[config.mk]
export PLATFORM = asap7
export DESIGN_NAME = mc_reg_bridge_flat
export DESIGN_NICKNAME = d
export VERILOG_FILES = /design/src/rtl/mc_reg_bridge_if.sv /design/src/rtl/mc_reg_bridge.sv /design/src/flat_wrapper.sv
export SDC_FILE = /design/constraint.sdc
export NUM_CORES = 1
export LEC_CHECK = 0
export BUFFER_PORTS_ARGS = -buffer_cell BUFx4_ASAP7_75t_R
export CORE_MARGIN = 1.5
export CORE_UTILIZATION = 29
export CORNER = BC
export CTS_BUF_LIST = BUFx8_ASAP7_75t_R
export CTS_CLUSTER_DIAMETER = 50
export DETAILED_ROUTE_END_ITERATION = 12
export HOLD_SLACK_MARGIN = 10.0
export SYNTH_ARGS = -nofsm -noshare
export SYNTH_HDL_FRONTEND = slang
export SYNTH_SLANG_ARGS = --single-unit
[constraint.sdc]
# times in ps, capacitances in fF
create_clock -name clock -period 440 [get_ports clock]
set_input_delay 66 -clock clock [delete_from_list [all_inputs] [get_ports clock]]
set_output_delay 66 -clock clock [all_outputs]
set_load 1 [all_outputs]
[src/rtl/mc_reg_bridge_if.sv]
// MCU parallel memory-controller bus as seen by the register bridge.
interface mc_reg_bridge_if #(
    parameter int unsigned DATA_WIDTH = 16,
    parameter int unsigned ADD_WIDTH  = 6
);
    logic                  mc_ce_n;
    logic                  mc_we_n;
    logic                  mc_oe_n;
    logic [ADD_WIDTH-1:0]  mc_add;
    logic [DATA_WIDTH-1:0] mc_din;
    logic [DATA_WIDTH-1:0] mc_dout;
    logic                  mc_dout_oe;

    modport master (
        output mc_ce_n, mc_we_n, mc_oe_n, mc_add, mc_din,
        input  mc_dout, mc_dout_oe
    );

    modport slave (
        input  mc_ce_n, mc_we_n, mc_oe_n, mc_add, mc_din,
        output mc_dout, mc_dout_oe
    );
endinterface

[src/rtl/mc_reg_bridge.sv]
// Register bridge: MCU async parallel bus -> PWM / pin-buffer control registers.
// Optional pin-change interrupt logic is built when BP_MC_IRQ_EN is defined.
module mc_reg_bridge #(
    parameter int unsigned DATA_WIDTH  = 16,
    parameter int unsigned ADD_WIDTH   = 6,
    parameter int unsigned SYNC_STAGES = 2
) (
    input  logic              clock,
    input  logic              rst,
    mc_reg_bridge_if.slave    bus,
    output logic              pwm_reset,
    output logic [15:0]       pwm_onperiod,
    output logic [15:0]       pwm_offperiod,
    output logic [4:0]        buf_oe,
    output logic [4:0]        buf_od,
    output logic [4:0]        buf_dir,
    output logic [4:0]        buf_dout,
    input  logic [4:0]        buf_din,
    output logic              irq0_out,
    output logic              irq0_dir
);

    localparam logic [ADD_WIDTH-1:0] A_ID       = ADD_WIDTH'(6'h00);
    localparam logic [ADD_WIDTH-1:0] A_CTRL     = ADD_WIDTH'(6'h01);
    localparam logic [ADD_WIDTH-1:0] A_PWM_ON   = ADD_WIDTH'(6'h02);
    localparam logic [ADD_WIDTH-1:0] A_PWM_OFF  = ADD_WIDTH'(6'h03);
    localparam logic [ADD_WIDTH-1:0] A_BUF_OE   = ADD_WIDTH'(6'h04);
    localparam logic [ADD_WIDTH-1:0] A_BUF_OD   = ADD_WIDTH'(6'h05);
    localparam logic [ADD_WIDTH-1:0] A_BUF_DIR  = ADD_WIDTH'(6'h06);
    localparam logic [ADD_WIDTH-1:0] A_BUF_DOUT = ADD_WIDTH'(6'h07);
    localparam logic [ADD_WIDTH-1:0] A_BUF_DIN  = ADD_WIDTH'(6'h08);
    localparam logic [ADD_WIDTH-1:0] A_SCRATCH  = ADD_WIDTH'(6'h0B);
`ifdef BP_MC_IRQ_EN
    localparam logic [ADD_WIDTH-1:0] A_IRQ_STAT = ADD_WIDTH'(6'h09);
    localparam logic [ADD_WIDTH-1:0] A_IRQ_MASK = ADD_WIDTH'(6'h0A);
`endif
    localparam logic [15:0] ID_VALUE = 16'h5042;

    logic [SYNC_STAGES-1:0]      ce_sync, we_sync, oe_sync, sync_vld;
    logic [SYNC_STAGES-1:0][4:0] din_sync;
    logic [4:0]                  din_s;
    logic                        wr, rd, wr_d, armed, wr_commit;
    logic                        irq_en;
    logic [15:0]                 scratch, wdata, rdata;

    assign din_s = din_sync[SYNC_STAGES-1];
    assign wr    = ~ce_sync[SYNC_STAGES-1] & ~we_sync[SYNC_STAGES-1];
    assign rd    = ~ce_sync[SYNC_STAGES-1] & ~oe_sync[SYNC_STAGES-1] & we_sync[SYNC_STAGES-1];
    assign wdata = 16'(bus.mc_din);

    // Strobe and pin synchronizers; sync_vld marks when the last stage holds a real sample.
    always_ff @(posedge clock or posedge rst) begin
        if (rst) begin
            ce_sync  <= '1;
            we_sync  <= '1;
            oe_sync  <= '1;
            din_sync <= '0;
            sync_vld <= '0;
        end else begin
            ce_sync  <= {ce_sync[SYNC_STAGES-2:0], bus.mc_ce_n};
            we_sync  <= {we_sync[SYNC_STAGES-2:0], bus.mc_we_n};
            oe_sync  <= {oe_sync[SYNC_STAGES-2:0], bus.mc_oe_n};
            din_sync <= {din_sync[SYNC_STAGES-2:0], buf_din};
            sync_vld <= {sync_vld[SYNC_STAGES-2:0], 1'b1};
        end
    end

    // Write edge detect, armed only after a genuine idle strobe has been seen.
    always_ff @(posedge clock or posedge rst) begin
        if (rst) begin
            wr_d      <= 1'b0;
            armed     <= 1'b0;
            wr_commit <= 1'b0;
        end else begin
            wr_d      <= wr;
            armed     <= armed | (sync_vld[SYNC_STAGES-1] & ~wr);
            wr_commit <= wr & ~wr_d & armed;
        end
    end

    // Control registers, written on the commit cycle.
    always_ff @(posedge clock or posedge rst) begin
        if (rst) begin
            pwm_reset     <= 1'b1;
            irq_en        <= 1'b0;
            pwm_onperiod  <= 16'h0002;
            pwm_offperiod <= 16'h0081;
            buf_oe        <= '0;
            buf_od        <= '0;
            buf_dir       <= '0;
            buf_dout      <= '0;
            scratch       <= '0;
        end else if (wr_commit) begin
            case (bus.mc_add)
                A_CTRL: begin
                    pwm_reset <= wdata[0];
                    irq_en    <= wdata[1];
                end
                A_PWM_ON:   pwm_onperiod  <= wdata;
                A_PWM_OFF:  pwm_offperiod <= wdata;
                A_BUF_OE:   buf_oe        <= wdata[4:0];
                A_BUF_OD:   buf_od        <= wdata[4:0];
                A_BUF_DIR:  buf_dir       <= wdata[4:0];
                A_BUF_DOUT: buf_dout      <= wdata[4:0];
                A_SCRATCH:  scratch       <= wdata;
                default: ;
            endcase
        end
    end

`ifdef BP_MC_IRQ_EN
    logic [4:0] irq_status, irq_mask, din_d, din_rise, irq_clr;

    assign din_rise = din_s & ~din_d;
    assign irq_clr  = (wr_commit && bus.mc_add == A_IRQ_STAT) ? wdata[4:0] : 5'd0;

    // Pin-change status (set beats W1C), mask, and registered irq pad outputs.
    always_ff @(posedge clock or posedge rst) begin
        if (rst) begin
            din_d      <= '0;
            irq_status <= '0;
            irq_mask   <= '0;
            irq0_out   <= 1'b0;
            irq0_dir   <= 1'b0;
        end else begin
            din_d      <= din_s;
            irq_status <= (irq_status & ~irq_clr) | (din_rise & irq_mask);
            if (wr_commit && bus.mc_add == A_IRQ_MASK)
                irq_mask <= wdata[4:0];
            irq0_out   <= irq_en & |(irq_status & irq_mask);
            irq0_dir   <= irq_en;
        end
    end
`else
    assign irq0_out = 1'b0;
    assign irq0_dir = 1'b0;
`endif

    // Read mux; unused bits and unmapped addresses read zero.
    always_comb begin
        rdata = '0;
        case (bus.mc_add)
            A_ID:       rdata = ID_VALUE;
            A_CTRL:     rdata = {14'd0, irq_en, pwm_reset};
            A_PWM_ON:   rdata = pwm_onperiod;
            A_PWM_OFF:  rdata = pwm_offperiod;
            A_BUF_OE:   rdata = {11'd0, buf_oe};
            A_BUF_OD:   rdata = {11'd0, buf_od};
            A_BUF_DIR:  rdata = {11'd0, buf_dir};
            A_BUF_DOUT: rdata = {11'd0, buf_dout};
            A_BUF_DIN:  rdata = {11'd0, din_s};
`ifdef BP_MC_IRQ_EN
            A_IRQ_STAT: rdata = {11'd0, irq_status};
            A_IRQ_MASK: rdata = {11'd0, irq_mask};
`endif
            A_SCRATCH:  rdata = scratch;
            default:    rdata = '0;
        endcase
    end

    // Registered read data and pad drive enable.
    always_ff @(posedge clock or posedge rst) begin
        if (rst) begin
            bus.mc_dout    <= '0;
            bus.mc_dout_oe <= 1'b0;
        end else begin
            bus.mc_dout    <= rd ? DATA_WIDTH'(rdata) : '0;
            bus.mc_dout_oe <= rd;
        end
    end

endmodule
[src/flat_wrapper.sv]
// flat-port wrapper written by rule: the top's interface ports become plain ports
module mc_reg_bridge_flat 
#(
    parameter int unsigned DATA_WIDTH  = 16,
    parameter int unsigned ADD_WIDTH   = 6,
    parameter int unsigned SYNC_STAGES = 2
)
  (clock, rst, pwm_reset, pwm_onperiod, pwm_offperiod, buf_oe, buf_od, buf_dir, buf_dout, buf_din, irq0_out, irq0_dir, bus_mc_ce_n, bus_mc_we_n, bus_mc_oe_n, bus_mc_add, bus_mc_din, bus_mc_dout, bus_mc_dout_oe);
  mc_reg_bridge_if #(.DATA_WIDTH(DATA_WIDTH), .ADD_WIDTH(ADD_WIDTH)) bus_i ();
  input  logic clock;
  input  logic rst;
  output logic pwm_reset;
  output logic [15:0] pwm_onperiod;
  output logic [15:0] pwm_offperiod;
  output logic [4:0] buf_oe;
  output logic [4:0] buf_od;
  output logic [4:0] buf_dir;
  output logic [4:0] buf_dout;
  input  logic [4:0] buf_din;
  output logic irq0_out;
  output logic irq0_dir;
  input wire logic [$bits(bus_i.mc_ce_n)-1:0] bus_mc_ce_n;
  input wire logic [$bits(bus_i.mc_we_n)-1:0] bus_mc_we_n;
  input wire logic [$bits(bus_i.mc_oe_n)-1:0] bus_mc_oe_n;
  input wire logic [$bits(bus_i.mc_add)-1:0] bus_mc_add;
  input wire logic [$bits(bus_i.mc_din)-1:0] bus_mc_din;
  output wire logic [$bits(bus_i.mc_dout)-1:0] bus_mc_dout;
  output wire logic [$bits(bus_i.mc_dout_oe)-1:0] bus_mc_dout_oe;
  assign bus_i.mc_ce_n = bus_mc_ce_n;
  assign bus_i.mc_we_n = bus_mc_we_n;
  assign bus_i.mc_oe_n = bus_mc_oe_n;
  assign bus_i.mc_add = bus_mc_add;
  assign bus_i.mc_din = bus_mc_din;
  assign bus_mc_dout = bus_i.mc_dout;
  assign bus_mc_dout_oe = bus_i.mc_dout_oe;
  mc_reg_bridge #(.DATA_WIDTH(DATA_WIDTH), .ADD_WIDTH(ADD_WIDTH), .SYNC_STAGES(SYNC_STAGES)) u_core (.clock(clock), .rst(rst), .bus(bus_i), .pwm_reset(pwm_reset), .pwm_onperiod(pwm_onperiod), .pwm_offperiod(pwm_offperiod), .buf_oe(buf_oe), .buf_od(buf_od), .buf_dir(buf_dir), .buf_dout(buf_dout), .buf_din(buf_din), .irq0_out(irq0_out), .irq0_dir(irq0_dir));
endmodule
# Word level (Yosys, flattened, before mapping)

Index checks and enable logic that the tools add are counted.

Multiplexer cells: 2
Reductions and logical operators: 9
Eq/ne operators: 9
Bitwise logic cells: 12

Operators with widths:

| operator           | number |
|---|---|
| $pmux 16 s10       | 1 |
| $eq 6x3->1 const B | 4 |
| $mux 16            | 1 |
| $reduce_and 2->1   | 8 |
| $eq 6x2->1 const B | 2 |
| $eq 6x4->1 const B | 2 |
| $and 1x1->1        | 6 |
| $eq 6x1->1 const B | 1 |
| $logic_not 6->1    | 1 |
| $not 1->1          | 5 |
| $or 1x1->1         | 1 |

Word-level logic and storage cells: 52
Flip-flop bits (word level): 108
Output and inout port bits: 72

# Logic depth before layout (Yosys ltp)

Gate-level depths: netlist of the first run.

Word-level depth: 5
Depth in mapped cells: 8
Gate-level depth less buffers: 5

# Worst setup path before layout of the first run

Ideal clock, no wire load.

Kind: input to register
From: input bus_mc_add[4]
To: register u_core.scratch[10]
Setup slack: 213.7 ps
Setup time: 14.6 ps
Data arrival time: 211.6 ps
Cell stages on the path: 8
Path buffers: 3
Cells stage by stage: OR2x2 BUFx6f OR4x2 OR2x2 BUFx6f BUFx6f NAND2x1 OA21x2

Cells in the longest elaborated chain, start to end: 2

RTL lines:

| what                       | RTL line             | RTL |
|---|---|---|
| from (decl)                | flat_wrapper.sv:25   | `input wire logic [$bits(bus_i.mc_add)-1:0] bus_mc_add;` |
| $eq 6x4->1                 | mc_reg_bridge.sv:94  | `case (bus.mc_add)` |
| $reduce_and 2->1 (no line) | n/a                  |  |
| to (signal assigned)       | mc_reg_bridge.sv:105 | `A_SCRATCH: scratch <= wdata;` |
| to (decl)                  | mc_reg_bridge.sv:44  | `logic [15:0] scratch, wdata, rdata;` |

No other way between the ends.
A chain may end at the register's enable or synchronous reset.

# Final worst setup path of the first run

From: input bus_mc_add[4]
To: register u_core.scratch[13]

Same word-level chain as after synthesis.

==> impl_metrics.json, run 1 <==
{
  "dieHeight_um": 18.8,
  "cts_post_setup_buffers_inserted": 0,
  "place.gp.congestion": 0.523,
  "synth_comb_area_leader": "compound AO/OA/AOI/OAI gates",
  "yosys.area_share.simple_pct": 15.8,
  "wl_per_cell_um": 2.00,
  "setup_viol": 0,
  "n_antenna_cell": 0,
  "syn_avg_cell_area_sq_um": 0.153,
  "synth_cells": 474,
  "synthDistinctLibCells": 27,
  "p_per_area_mw_per_mm2": 7750,
  "ant_nets": 0,
  "fin_setup_tns_ps": 0,
  "finalInstanceArea_sq_um": 91.4,
  "core_area_sq_um": 247,
  "placedInstanceArea_sq_um": 88.5,
  "whs_path_depth": 1,
  "dieArea_sq_um": 354,
  "track_usage_pct": 5.51,
  "die_w_um": 18.8,
  "end_kind": "flop",
  "critPathLaunchType": "input port",
  "arrival_ps": 286,
  "status": "finished, final reports clean",
  "max_freq_mhz": 3900,
  "worstRegToRegCells": 4,
  "dp_hpwl_mm": 1.17,
  "cp_max_fo": 32,
  "final_common_cell": "TIEHIx1",
  "yosysTopAreaCellShare_pct": 56.4,
  "drc_errors": 0,
  "cts_buffer_depth": 2,
  "vdd_drop_max_v": 0.00216,
  "drt-pass1-iter-count": 3,
  "synth_xor_xnor_area_share_pct": 0,
  "hold_viol": 0,
  "final.min_clock_period_ps": 256,
  "viasPerCell": 6.05,
  "routed_wl_mm": 1.58,
  "num_rows": 58,
  "fin_worst_skew_ps": 2.83,
  "cts_inserted_buffers": 9,
  "min_path_type": "input port to flop",
  "timing.rr.end": "u_core.bus.mc_dout[11]",
  "yosysTopAreaCell": "DFFASRHQNx1",
  "whs_ps": 24.1,
  "drive_gt1_share_pct": 34.6,
  "insertion_delay_ps": 44,
  "tightest_slew_ps": 176,
  "leakage_nw": 53.5,
  "vias": 4793,
  "yosys_warnings": 1,
  "m4_length_um": 114,
  "clkTransAtPathRegs_ps": 17,
  "holdPathEnd": "u_core.we_sync[0]",
  "synth_seq_area_share_pct": 56.4,
  "grt_max_degree": 60,
  "drtIter0Drc": 85,
  "post_cts_resized": 0,
  "clock_sinks": 108,
  "synth-compound-area-share_pct": 18.3,
  "areaGrowthSynthToFinish_pct": 26.0,
  "synth.area.top_cells": "DFFASRHQNx1 (56%), OA21x2 (11%), NAND2x1 (8.9%)",
  "synth_area_sq_um": 72.6,
  "r2r_slack_ps": 253,
  "drt-m2-wl_um": 623,
  "cts_tree": "done",
  "start_util_pct": 29.4,
  "min-delay-start": "bus_mc_we_n",
  "rsz0062_at_grt": "no",
  "cap_viol_max_count": 0,
  "synth_adder_area_share_pct": 0,
  "ys_ff_latch": 108,
  "synth-main-ff-cell": "DFFASRHQNx1",
  "fillers": 1248,
  "final_nets": 703,
  "cts-root-buf": "BUFx8",
  "grt_pass1_vias": 4372,
  "overflow": 0,
  "period_share_pct": 58.3,
  "timing.rr.start": "u_core.ce_sync[1]",
  "relSlewSlack_pct": 45.0,
  "multiInputGateArea_sq_um": 24.7,
  "required_ps": 469,
  "p_total_uw": 708,
  "grt_pass1_wl_mm": 2.48,
  "portBuffers": 101,
  "m3_length_um": 776,
  "holdBufCountCts": 0,
  "ff_latch_area_sq_um": 40.9,
  "path_class": "input port to flop",
  "htreeDepth": 3,
  "ios": 104,
  "async_reset_ff_share_pct": 100,
  "layout_common_cells": "TIEHIx1 (109), DFFASRHQNx1 (108), BUFx4 (101), INVx1 (87), OA21x2 (78)",
  "slew_violations": 0
}
per-layer routing:
layer | track usage (%) | share of wire, %
M5 | 1.98 | 4.4
M6 | 0 | 0
M4 | 1.83 | 7.2
M2 | 12.5 | 39
M7 | 0 | 0
M3 | 10.7 | 49
state kept, by name, indices dropped and copies added, names as in the netlist, 2 cells and up:
| register | cells |
|---|---|
| u_core.pwm_offperiod | 16 |
| u_core.scratch | 16 |
| u_core.buf_dout | 5 |
| u_core.sync_vld | 2 |
| u_core.buf_oe | 5 |
| u_core.din_s | 5 |
| u_core.oe_sync | 2 |
| u_core.we_sync | 2 |
| u_core.din_sync | 5 |
| u_core.buf_od | 5 |
| u_core.pwm_onperiod | 16 |
| u_core.bus.mc_dout | 16 |
| u_core.buf_dir | 5 |
| u_core.ce_sync | 2 |
cell type report:
| class | instances | share of cell area (%) |
|---|---|---|
| Clock buffer | 9 | 1.72 |
| Inverter | 88 | 4.24 |
| Tie cell | 111 | 5.31 |
| Tap cell | 116 | 3.70 |
| Sequential cell | 108 | 44.8 |
| Timing Repair Buffer | 105 | 11.7 |
| Multi-Input combinational cell | 248 | 27.1 |
| Clock inverter | 7 | 1.55 |
worst max-delay path by stage:
stage | endpoint | from | slack (ps) | cells after the start
floorplan | u_core.ce_sync[0] | rst | 82 | 1
global placement | u_core.scratch[11] | bus_mc_add[4] | 148 | 6
detailed placement | u_core.scratch[13] | bus_mc_add[4] | 146 | 6
CTS | u_core.scratch[13] | bus_mc_add[4] | 191 | 6
global route | u_core.pwm_offperiod[13] | bus_mc_add[4] | 179 | 6
finish | u_core.scratch[13] | bus_mc_add[4] | 184 | 6
worst max-delay path, cell delays in order:
cell and delay, ps:
BUFx4 16, OR2x2 26, OR4x2 60, OR2x2 64
NAND2x1 20, OA21x2 18
through the flow:
step                      util [%]  cells  worst slack (ps)
final                         37.0    792               184
after floorplan                  -    583              81.8
after detailed placement      35.8    776               146
after CTS                     37.0    792               191
after global routing          37.0    792               179
after global placement        35.8    776               148
synth_stat cells (2+ instances only):
cell and n:
INVx1 88, AOI21x1 5, NAND2x1 74, OR3x1 16, NOR2x1 12, BUFx3 7
BUFx2 13, BUFx12f 2, OR5x1 3, AND2x2 5, BUFx6f 6, OA22x2 8
OAI22x1 8, OR4x2 2, DFFASRHQNx1 108, OA21x2 78, AND3x1 2, OA222x2 2
OR4x1 6, AO21x1 7, OR2x2 7, OA211x2 10
cell families after synthesis:
| kind of cell | after synthesis |
|---|---|
| simple gates | 128 |
| buf+inv | 116 |
| other cells | 2 |
| compound gates | 120 |
| flops | 108 |
power by group:
part	internal [mW]	leakage, nW	switching [mW]
clock	0.108	1.99	0.145
combinational	0.0595	38.3	0.0503
sequential	0.327	13.3	0.0192
total	0.494	53.5	0.215
No activity file was read; power rests on OpenSTA's default activity.
==> run 2: changes to the inputs <==
- ABC_AREA: unset -> 1
- clock period: 440 -> 230 ps (I/O delays scaled with it)
==> impl_metrics.json, run 2 <==
{
  "end_kind": "flop",
  "grt_pass1_vias": 4750,
  "die_w_um": 19.1,
  "vias": 4980,
  "vdd_drop_max_v": 0.00390,
  "ys_ff_latch": 108,
  "leakage_nw": 46.6,
  "cts_tree": "done",
  "rsz0062_at_grt": "no",
  "synth_area_sq_um": 74.9,
  "synth.area.top_cells": "DFFASRHQNx1 (55%), NOR2x1 (9.3%), INVx1 (7.1%)",
  "p_per_area_mw_per_mm2": 12400,
  "ant_nets": 0,
  "arrival_ps": 224,
  "yosys_warnings": 1,
  "fin_setup_tns_ps": 0,
  "worstRegToRegCells": 5,
  "final_nets": 784,
  "layout_common_cells": "INVx1 (121), TIEHIx1 (109), DFFASRHQNx1 (108), BUFx4 (101), NOR2x1 (80)",
  "clkTransAtPathRegs_ps": 17,
  "min_path_type": "input port to asynchronous set/reset pin",
  "final_common_cell": "INVx1",
  "dp_hpwl_mm": 1.27,
  "cts_inserted_buffers": 9,
  "drive_gt1_share_pct": 25.6,
  "timing.rr.end": "u_core.pwm_onperiod[0]",
  "synth_cells": 516,
  "m4_length_um": 127,
  "layout_setup_ws_ps": 43.6,
  "areaGrowthSynthToFinish_pct": 29.6,
  "period_share_pct": 81.0,
  "cp_max_fo": 12,
  "synth_seq_area_share_pct": 54.6,
  "timing.rr.start": "u_core.wr_commit",
  "slew_violations": 0,
  "core_area_sq_um": 255,
  "hold_viol": 0,
  "drt-pass1-iter-count": 4,
  "fillers": 1324,
  "synthDistinctLibCells": 29,
  "final.min_clock_period_ps": 186,
  "drc_errors": 0,
  "grt_pass1_wl_mm": 2.57,
  "ff_latch_area_sq_um": 40.9,
  "setup_viol": 0,
  "dieArea_sq_um": 364,
  "yosysTopAreaCell": "DFFASRHQNx1",
  "drtIter0Drc": 80,
  "yosysMostFrequentCell": "INVx1",
  "cap_viol_max_count": 0,
  "routed_wl_mm": 1.65,
  "clock_sinks": 108,
  "async_reset_ff_share_pct": 100,
  "max_freq_mhz": 5360,
  "num_rows": 59,
  "holdBufCountCts": 20,
  "viasPerCell": 5.69,
  "portBuffers": 101,
  "required_ps": 268,
  "cts_post_setup_buffers_inserted": 0,
  "status": "finished, final reports clean",
  "post_cts_resized": 0,
  "insertion_delay_ps": 43,
  "multiInputGateArea_sq_um": 26.4,
  "track_usage_pct": 5.65,
  "dpl_worst_slack_ps": 22.9,
  "synth_commonest_cells": "INVx1 (121), DFFASRHQNx1 (108), NOR2x1 (80)",
  "cts_buffer_depth": 2,
  "critPathLaunchType": "flop",
  "overflow": 0,
  "tightest_slew_ps": 130,
  "syn_avg_cell_area_sq_um": 0.145,
  "synth-main-ff-cell": "DFFASRHQNx1",
  "top_layer_used": "M5",
  "r2r_slack_ps": 44,
  "grt_max_degree": 66,
  "whs_ps": 10.6,
  "htreeDepth": 3,
  "dieHeight_um": 19.1,
  "place.gp.congestion": 0.533,
  "ios": 104,
  "relSlewSlack_pct": 59.3,
  "drt-m2-wl_um": 619,
  "path_class": "flop to flop",
  "wl_per_cell_um": 1.89,
  "fin_worst_skew_ps": 3.33,
  "critPathCapture": "u_core.pwm_onperiod[0]",
  "yosysTopAreaCellShare_pct": 54.6,
  "n_antenna_cell": 0,
  "crit_start": "u_core.wr_commit",
  "cts-root-buf": "BUFx8",
  "m3_length_um": 831,
  "start_util_pct": 29.3
}
==> run 2: changes by cell type after synthesis, sizes merged, moves of 11 or more <==
cell / delta
NOR2: +72
OA21: -70
AO21: +58
INV: +40
NAND2: -34
OR3: -16
AOI21: +11
AOI22: +11
==> run 2: metal layers <==
layer  up-vias  track usage, %
M3         249            11.8
M2        2733            11.9
M5           0            1.90
M6           0               0
M4          81            2.02
M7           -               0
M1        1917               -
==> run 2: cell families after synthesis <==
logic type             synth area share, %
and+or+nand+nor                       18.9
buffers and inverters                 9.96
DFF                                   54.6
other                                0.117
AOI/OAI and AO/OA                     16.4
==> run 2: critical path, cell delays in order (launching register included) <==
cell and delay, ps:
DFFASRHQNx1 54, INVx1 31, NAND2x2 36, BUFx3 29, NOR2x1 10, AO21x1 18
==> run 2: layout make-up <==
type / instances / share of cell area, %
inverter: 128 / 5.95
tap: 118 / 3.54
clock buffer: 10 / 1.80
tie: 111 / 5.00
clock inverter: 6 / 0.811
sequential: 108 / 42.2
multi-input combinational: 260 / 27.2
timing repair buffer: 134 / 13.5
==> run 2: metrics by stage <==
stage                     power [mW]  instances  utilization [%]  cell area (sq um)
after CTS                       1.21        874             38.0               97.0
after floorplan                0.649        625                -               79.7
after global routing            1.24        875             38.0               97.1
final                           1.20        875             38.0               97.1
after global placement         0.730        838             36.4               93.0
after detailed placement       0.730        838             36.4               93.0
==> run 2: worst min path at each step <==
stage                                  start               endpoint  slack [ps]  cells after the start
after floorplan                  bus_mc_ce_n      u_core.ce_sync[0]          25                      0
final                                    rst  u_core.bus.mc_dout_oe          11                      3
after global placement    u_core.sync_vld[0]     u_core.sync_vld[1]          31                      1
after CTS                     bus_mc_din[12]     u_core.scratch[12]          11                      2
after detailed placement  u_core.din_sync[0]        u_core.din_s[0]          31                      1
after global routing                     rst  u_core.bus.mc_dout_oe          11                      3
==> run 2: report_power, final <==
part,internal (mW),switching [mW],leakage (nW)
Combinational,0.0903,0.115,33.2
Clock,0.217,0.260,1.96
Sequential,0.502,0.0164,11.5
==> run 3: changes to the inputs <==
- clock period: 230 -> 190 ps (I/O delays scaled with it)
==> impl_metrics.json, run 3 (synthesis gave the netlist of run 2 again) <==
{
  "status": "finished, final reports clean",
  "holdPathEnd": "u_core.din_sync[1]",
  "rsz0062_at_grt": "no",
  "final_core_utilization_pct": 38.7,
  "r2r_slack_ps": 18,
  "cts_buffer_depth": 2,
  "hold_viol": 0,
  "swShare_pct": 33.6,
  "critPathLaunchType": "flop",
  "crit_chain": "INVx1, NAND2x2, BUFx6f, AO21x1",
  "clock_sinks": 108,
  "ios": 104,
  "worstRegToRegCells": 4,
  "whs_path_depth": 3,
  "cts-root-buf": "BUFx8",
  "dieHeight_um": 19.1,
  "num_rows": 59,
  "grt_max_degree": 28,
  "grt_pass1_vias": 4758,
  "start_util_pct": 29.3,
  "period_share_pct": 90.6,
  "track_usage_pct": 5.78,
  "arrival_ps": 202,
  "min_path_type": "input port to flop",
  "setup_viol": 0,
  "dp_hpwl_mm": 1.31,
  "cts_inserted_buffers": 9,
  "cpMaxStageDelayCell": "DFFASRHQNx1",
  "vias": 5087,
  "sequentialPowerShare_pct": 43.0,
  "p_per_area_mw_per_mm2": 14700,
  "viasPerCell": 5.70,
  "overflow": 0,
  "htreeDepth": 3,
  "final_common_cell": "INVx1",
  "layout_common_cells": "INVx1 (120), TIEHIx1 (109), DFFASRHQNx1 (108), BUFx4 (101), NOR2x1 (80)",
  "final_nets": 802,
  "grt_pass1_wl_mm": 2.62,
  "ant_nets": 0,
  "required_ps": 220,
  "die_w_um": 19.1,
  "wl_per_cell_um": 1.89,
  "worst-path-buf-inv": 2,
  "comb_power_share_pct": 17.8,
  "path_class": "flop to flop",
  "insertion_delay_ps": 43,
  "min-delay-start": "buf_din[1]",
  "relSlewSlack_pct": 78.5,
  "final.min_clock_period_ps": 172,
  "p_total_mw": 1.46,
  "leakage_nw": 48.2,
  "drtIter0Drc": 65,
  "critPathTopFamily": "buffers and inverters",
  "vdd_drop_max_v": 0.00468,
  "cp_num_cells": 4,
  "internal_power_uw": 968,
  "core_area_sq_um": 255,
  "drc_errors": 0,
  "cts_post_setup_buffers_inserted": 0,
  "cts_tree": "done",
  "areaGrowthSynthToFinish_pct": 32.1,
  "clockPowerShare_pct": 39.3,
  "p_sw_uw": 491,
  "clkTransAtPathRegs_ps": 16,
  "drt-pass1-iter-count": 3,
  "routed_wl_mm": 1.68,
  "cap_viol_max_count": 0,
  "portBuffers": 101,
  "fin_setup_tns_ps": 0,
  "n_antenna_cell": 0,
  "fin_worst_skew_ps": 2.94,
  "finalInstanceArea_sq_um": 99.0,
  "slew_violations": 0,
  "cpPeakStageDelay_ps": 55,
  "cp_max_fo": 26,
  "tightest_slew_ps": 68.9,
  "timing.rr.end": "u_core.pwm_offperiod[11]",
  "max_freq_mhz": 5810,
  "place.gp.congestion": 0.535,
  "drive_gt1_share_pct": 27.5,
  "end_kind": "flop",
  "timing.rr.start": "u_core.wr_commit",
  "placedInstanceArea_sq_um": 94.2,
  "fillers": 1326,
  "dieArea_sq_um": 364
}
==> run 3: changes by cell type in the layout (fill, tap and decap cells not counted), sizes merged <==
cell	previous run	this run
CKINVDC	1	2
BUF	144	161
==> run 3: cell type report <==
| type | count | area [sq um] | share of cell area, % |
|---|---|---|---|
| multi-input cells | 260 | 26.4 | 26.7 |
| inverters | 128 | 5.77 | 5.83 |
| repair buffers | 152 | 14.9 | 15.0 |
| flip-flops and latches | 108 | 40.9 | 41.4 |
| tie cells | 111 | 4.86 | 4.90 |
| well taps | 118 | 3.44 | 3.48 |
| clock buffers | 9 | 1.57 | 1.59 |
| clock inverters | 7 | 1.11 | 1.12 |
==> run 3: power by group through the flow <==
stage | Sequential, mW | Combinational [mW] | Clock (mW)
6_report | 0.627 | 0.259 | 0.573
5_1_grt | 0.628 | 0.275 | 0.609
4_1_cts | 0.627 | 0.261 | 0.582
3_5_place_dp | 0.642 | 0.249 | 0
3_3_place_gp | 0.642 | 0.248 | 0
2_1_floorplan | 0.640 | 0.145 | 0
==> run 3: routing by layer <==
| layer | routed length, um | part of all wire [%] | track usage [%] |
|---|---|---|---|
| M2 | 654 | 39 | 12.5 |
| M7 | 0 | 0 | 0 |
| M6 | 0 | 0 | 0 |
| M5 | 74 | 4.4 | 2.11 |
| M3 | 851 | 51 | 11.9 |
| M4 | 103 | 6.1 | 1.69 |
==> run 3: worst max-delay path by stage <==
stage | start | endpoint
CTS | u_core.wr_commit | u_core.pwm_offperiod[13]
global placement | bus_mc_add[4] | u_core.scratch[7]
detailed placement | bus_mc_add[4] | u_core.scratch[11]
global route | u_core.wr_commit | u_core.pwm_offperiod[10]
finish | u_core.wr_commit | u_core.pwm_offperiod[11]
floorplan | rst | u_core.ce_sync[0]
==> run 3: timing repair <==
item,4_1_cts,5_1_grt
resized for setup,0,0
endpoints found under the setup margin,0,0
hold endpoints to repair,24,2
hold buffers,27,2
==> run 3: worst reg2reg max path, delay by kind of cell (launching register included) <==
family	cells	stage delay (ps)
AOI/OAI and AO/OA	1	30
buffers and inverters	2	56
DFF	1	55
and+or+nand+nor	1	20
==> run 3: per-stage QoR <==
stage / hold slack [ps] / std cells / setup slack (ps)
6_report: 12.0 / 893 / 17.9
5_1_grt: 10.1 / 893 / 13.4
4_1_cts: 10.0 / 891 / 19.4
3_5_place_dp: 31.3 / 848 / 3.98
3_3_place_gp: 30.9 / 848 / 5.02
2_1_floorplan: 18.5 / 625 / 13.0
